## config.mk

```make
export PLATFORM = asap7
export DESIGN_NAME = seq_left_shifter
export DESIGN_NICKNAME = d
export VERILOG_FILES = /design/src/rtl/seq_left_shifter.sv
export SDC_FILE = /design/constraint.sdc
export NUM_CORES = 1
export LEC_CHECK = 0
export BUFFER_PORTS_ARGS = -buffer_cell BUFx3_ASAP7_75t_R
export CORE_ASPECT_RATIO = 1.25
export CORE_MARGIN = 1
export CORE_UTILIZATION = 49
export CORNER = TC
export DETAILED_ROUTE_END_ITERATION = 10
export PLACE_DENSITY_LB_ADDON = 0.1
export SYNTH_ARGS = -nofsm -noshare
export SYNTH_HDL_FRONTEND = slang
export SYNTH_SLANG_ARGS = --single-unit
```

## constraint.sdc

```tcl
# times in ps, capacitances in fF
create_clock -name clk -period 220 [get_ports clk]
set_input_delay 44 -clock clk [delete_from_list [all_inputs] [get_ports clk]]
set_output_delay 44 -clock clk [all_outputs]
set_load 1 [all_outputs]
```

## src/rtl/seq_left_shifter.sv

```systemverilog
// seq_left_shifter: multi-cycle left shifter, one bit position per clock under start/busy/done.
//   Modes: 00 logical left, 01 arithmetic left (sticky overflow), 10 rotate left, 11 pass.
//   Ports: clk, rst (async active-low), start, mode[1:0], shamt[SHW-1:0], din[WIDTH-1:0]
//          -> dout[WIDTH-1:0], carry, ovf, busy, done (one-cycle pulse).
//   Optional: define LSHIFT_SAT_EN to saturate dout in mode 01 when ovf is set.
module seq_left_shifter #(
    parameter int WIDTH = 16,
    parameter int SHW   = 4
) (
    input  logic             clk,
    input  logic             rst,
    input  logic             start,
    input  logic [1:0]       mode,
    input  logic [SHW-1:0]   shamt,
    input  logic [WIDTH-1:0] din,
    output logic [WIDTH-1:0] dout,
    output logic             carry,
    output logic             ovf,
    output logic             busy,
    output logic             done
);
    localparam logic [1:0] IDLE  = 2'd0;
    localparam logic [1:0] SHIFT = 2'd1;
    localparam logic [1:0] DONE  = 2'd2;
    logic [1:0]       state;
    logic [1:0]       mode_r;
    logic [SHW-1:0]   cnt;
    logic [WIDTH-1:0] step;
    // rotate feeds the outgoing MSB back into bit 0; other modes shift in zero
    assign step = {dout[WIDTH-2:0], (mode_r == 2'b10) & dout[WIDTH-1]};
`ifdef LSHIFT_SAT_EN
    logic             sign_r;
    logic [WIDTH-1:0] sat;
    // most positive / most negative value, chosen by the original operand's sign
    assign sat = {sign_r, {(WIDTH-1){~sign_r}}};
`endif
    always_ff @(posedge clk or negedge rst) begin
        if (!rst) begin
            state  <= IDLE;
            mode_r <= 2'b00;
            cnt    <= '0;
            dout   <= '0;
            carry  <= 1'b0;
            ovf    <= 1'b0;
            busy   <= 1'b0;
            done   <= 1'b0;
`ifdef LSHIFT_SAT_EN
            sign_r <= 1'b0;
`endif
        end else begin
            done <= 1'b0;
            case (state)
                IDLE: if (start) begin
                    dout   <= din;
                    mode_r <= mode;
                    cnt    <= shamt;
                    carry  <= 1'b0;
                    ovf    <= 1'b0;
                    busy   <= 1'b1;
                    state  <= (shamt != '0 && mode != 2'b11) ? SHIFT : DONE;
`ifdef LSHIFT_SAT_EN
                    sign_r <= din[WIDTH-1];
`endif
                end
                SHIFT: begin
                    carry <= dout[WIDTH-1];
                    dout  <= step;
                    // a step that changes the sign bit means the signed value no longer fits
                    ovf   <= ovf | ((mode_r == 2'b01) & (dout[WIDTH-1] ^ dout[WIDTH-2]));
                    cnt   <= cnt - 1'b1;
                    state <= (cnt == SHW'(1)) ? DONE : SHIFT;
                end
                DONE: begin
                    done  <= 1'b1;
                    busy  <= 1'b0;
                    state <= IDLE;
`ifdef LSHIFT_SAT_EN
                    if (mode_r == 2'b01 && ovf)
                        dout <= sat;
`endif
                end
                default: state <= IDLE;
            endcase
        end
    end
endmodule
```

After elaboration in Yosys (flattened, before gate mapping)

Index checks and enable logic that the tools add are counted.

Register bits: 28
Logic and storage cells: 42

Add/sub/neg operators: 1
Equal/unequal tests: 7
Muxes and demuxes: 14
Bitwise logic cells: 4
Reductions and logical operators: 8

Operators by type and width:

| kind                | count |
|---|---|
| $pmux 16 s2         | 1 |
| $mux 16             | 1 |
| $pmux 4 s2          | 1 |
| $mux 2              | 3 |
| $pmux 1 s2          | 3 |
| $reduce_and 2->1    | 3 |
| $eq 2x1->1 const B  | 2 |
| $eq 2x2->1 const B  | 2 |
| $eq 4x1->1 const B  | 1 |
| $mux 4              | 1 |
| $ne 2x2->1 const B  | 2 |
| $pmux 2 s2          | 1 |
| $reduce_bool 2->1   | 2 |
| $reduce_bool 4->1   | 1 |
| $sub 4x1->4 const B | 1 |
| $mux 1              | 3 |
| $and 1x1->1         | 2 |
| $logic_not 2->1     | 1 |
| $logic_and 1x1->1   | 1 |
| $or 1x1->1          | 1 |
| $xor 1x1->1         | 1 |

Logic depth before layout (Yosys ltp)

Word-level depth: 5
Mapped depth: 5

Least setup slack after synthesis

OpenSTA, ideal clock, no wires.

Kind: register -> register
Start: reg state[1]
End: reg dout[14]
Library setup time: 25.2 ps
Data arrival time: 195.0 ps
Path slack: -0.2 ps
Stages on the path, launching flop included: 6
Cell sequence: DFFASRHQNx1 INVx4 BUFx6f OR3x1 OA211x2 AOI21x1

Cells in the longest elaborated chain, start to end: 3
Elaborated cells between the ends (all ways): 6

RTL lines:

| element                                                                 | RTL line | text |
|---|---|---|
| start: declaration                                                      | 25       | `logic [1:0] state;` |
| start signal: assignment                                                | 60       | `state <= (shamt != '0 && mode != 2'b11) ? SHIFT : DONE;` |
| start signal: assignment                                                | 71       | `state <= (cnt == SHW'(1)) ? DONE : SHIFT;` |
| $eq 2x1->1 / $logic_not 2->1 (equally long branches)                    | 52       | `case (state)` |
| $reduce_bool 2->1 (no source line) / $ne 2x2->1 (equally long branches) | -        |  |
| $reduce_and 2->1 (no source line)                                       | -        |  |
| end signal: assignment                                                  | 54       | `dout <= din;` |
| end signal: assignment                                                  | 67       | `dout <= step;` |
| end: declaration                                                        | 16       | `output logic [WIDTH-1:0] dout,` |

Parallel ways exist; a longest one is shown, timed or not.
A chain may end at the register's enable or synchronous reset.

Worst setup path in the final report

Same ends and word-level chain as after synthesis.

==> results.toml <==
[clocking]
h-tree-depth = 1
cts_root_buf = "BUFx2"
ctsLongestPathBuffers = 2
clock_sinks = 28
clk_pin_slew_ps = 46
cts_buffers = 3
cts_tree = "built"
clk_latency_ps = 52

[synth]
syn_avg_cell_area_um2 = 0.134
synth-seq-cells = 28
yosys.cell_count.top_type = "INVx1"
yosys-top-cells-count = "43 x INVx1, 28 x DFFASRHQNx1, 18 x AOI21x1"
ys_warn_count = 1
ys.flop_type = "DFFASRHQNx1"
synth_area_leaders = "DFFASRHQNx1 45%, AOI21x1 8.9%, INVx1 7.9%"
ys_seq_area_frac = 0.447
post-synth-top-area-fraction = 0.447
synth_cells = 177
ys_types = 29
async_flop_share = 1.00
yosys.area.top_type = "DFFASRHQNx1"
synth_area_um2 = 23.7

[global_routing]
grt_pass1_vias = 1804
grt-ovfl-total = 0
track_usage = 0.0791
grt_max_degree = 29
grt_pass1_wl_um = 816

[power]
clkPwrFrac = 0.071
vdd_ir_drop_max_mv = 5.77
swShare = 0.377
seqPwrFrac = 0.319
power.density_mw_per_mm2 = 31800
pwr-share-comb = 0.610
internal-power_uw = 650
leakagePower_uw = 0.0235
power.switching_uw = 393

[placement]
routabilityCongestion = 0.511
dp_hpwl_um = 373
dp.cells = 309
portBuffers = 44

[worst_setup_path]
crit_path_end_kind = "flop"
crit_arrival_ps = 252
crit_type = "flop to flop"
start_kind = "flop"
worst_ep_required_time_ps = 255
r2r-start = "state[1]"
reg2regPathDepth = 6
r2r-end = "dout[14]"
reg2reg_slack_ps = 2
crit_path_max_fanout = 7
worstSetupStartpoint = "state[1]"

[min_path]
hold_class = "primary input to flop"
min_path_cells = 2
hold_path_end = "mode_r[0]"
hp-start = "mode[0]"

[timing]
timing.slew.headroom = 0.740
period_needed_ps = 218
setup_viol = 0
max_freq_ghz = 4.60
whs_ps = 2.61
rsz0062_at_grt = "true"
timing_hold_violations_final = 0
tightestPinTransition_ps = 83.2
clock_skew_ps = 4.98
slew_viol_final = 0
min_period_over_period = 0.989

[routing]
m4_length_um = 49
wl_m3_um = 261
vias = 1903
via_per_inst = 5.87
wl_m2_um = 170
firstDrtPassIters = 4
wl_per_cell_um = 1.57
ant_nets = 0
finalWirelength_um = 509
drt_iter0_drc = 24
drc = 0

[finish]
nNetsFinal = 294
drive_gt1_frac = 0.392
layoutNonFillerInstCount = 324
syn_to_final_growth_pct = 38.5
antenna_cells = 0

[floorplanning]
fp.coreArea_um2 = 46.5
die-area_um2 = 80.4
die_width_um = 8.22
rows = 28
die_h_um = 9.78
initial_core_util = 0.510
ios = 45

[run_status]
status = "finished clean"

[flow_run]
maxCapViolations = 0
==> per-layer routing <==
metal / part of all wire / track usage / vias up
M4: 0.096 / 0.0218 / 28
M5: 0.053 / 0.0325 / 0
M2: 0.33 / 0.169 / 1010
M6: 0 / 0 / 0
M3: 0.51 / 0.164 / 118
M1: - / - / 747
M7: 0 / 0 / -
==> area by class of cell <==
cell class	count	area, µm²
repair buffers	69	6.62
inverters	45	2.11
fillers	268	13.7
flip-flops and latches	28	10.6
well taps	56	1.63
tie cells	28	1.22
multi-input cells	94	10.2
clock buffers	4	0.394
==> worst max path at each step <==
stage | cells past startpoint | slack [ps] | endpoint
6_report | 6 | 2 | dout[14]
5_1_grt | 6 | -2 | dout[13]
4_1_cts | 6 | 0.02 | dout[11]
3_5_place_dp | 4 | -4 | dout[11]
3_3_place_gp | 5 | -4 | cnt[3]
2_1_floorplan | 5 | 0.1 | dout[14]
==> flip-flops by register name (all words and copies together) (netlist names) <==
signal  cells
busy        1
carry       1
cnt         4
done        1
dout       16
mode_r      2
ovf         1
state       2
==> layout by cell type (no fill, tap or decap), drive strengths merged <==
| cell type | synthesis | final |
|---|---|---|
| AND2 | 4 | 4 |
| AND3 | 2 | 2 |
| AND4 | 3 | 3 |
| AND5 | 3 | 3 |
| AO21 | 6 | 6 |
| AO22 | 3 | 3 |
| AO221 | 2 | 2 |
| AO32 | 1 | 1 |
| AOI21 | 18 | 18 |
| AOI211 | 1 | 1 |
| BUF | 10 | 73 |
| DFFASRHQN | 28 | 28 |
| INV | 45 | 45 |
| NAND2 | 2 | 2 |
| NOR2 | 5 | 5 |
| OA21 | 5 | 6 |
| OA211 | 15 | 15 |
| OAI22 | 1 | 1 |
| OR2 | 1 | 1 |
| OR3 | 17 | 17 |
| OR4 | 1 | 1 |
| OR5 | 1 | 1 |
| TIEHI | 1 | 28 |
| XNOR2 | 2 | 2 |
==> power groups by stage <==
| stage | Combinational (µW) | Clock (µW) | Sequential [µW] |
|---|---|---|---|
| floorplan | 428 | 0 | 332 |
| global placement | 564 | 0 | 343 |
| detailed placement | 570 | 0 | 343 |
| CTS | 619 | 74.8 | 331 |
| global route | 666 | 78.1 | 337 |
| finish | 637 | 74.1 | 332 |
==> worst max-delay path, stage by stage, from the launching register on <==
cell         delay (ps)
DFFASRHQNx1          67
BUFx6f               25
INVx5                10
BUFx6f               19
OR3x1                26
OA211x2              38
AOI21x1              14
==> stage by stage <==
step	setup slack (ps)	cell area, µm²	TNS (ps)	power, µW	util
finish	2.49	32.8	0	1040	0.706
global placement	-3.54	30.9	-8.01	907	0.664
floorplan	0.110	24.9	0	760	-
detailed placement	-3.95	30.9	-40.3	913	0.664
global route	-2.21	32.8	-7.97	1080	0.706
CTS	0.0237	32.4	0	1020	0.695
==> logic make-up (layout without fill, tap and decap cells) <==
kind of cell	Yosys count	count (layout)	share of synthesized area
and+or+nand+nor	39	39	0.151
DFF	28	28	0.447
xor gates and xnor gates	2	2	0.0135
buffers and inverters	55	118	0.133
AOI/OAI and AO/OA	52	53	0.253
other	1	28	0.00184
==> repair_timing <==
action | CTS | global route
setup buffers | 4 | 2
gates resized for setup | 5 | 12
hold endpoints to repair | 28 | 0
pin swaps | 2 | 2
cloned | 3 | 1
setup endpoints to repair | 19 | 14
hold buffers | 1 | 0
Power figures use the tool's default switching activity.
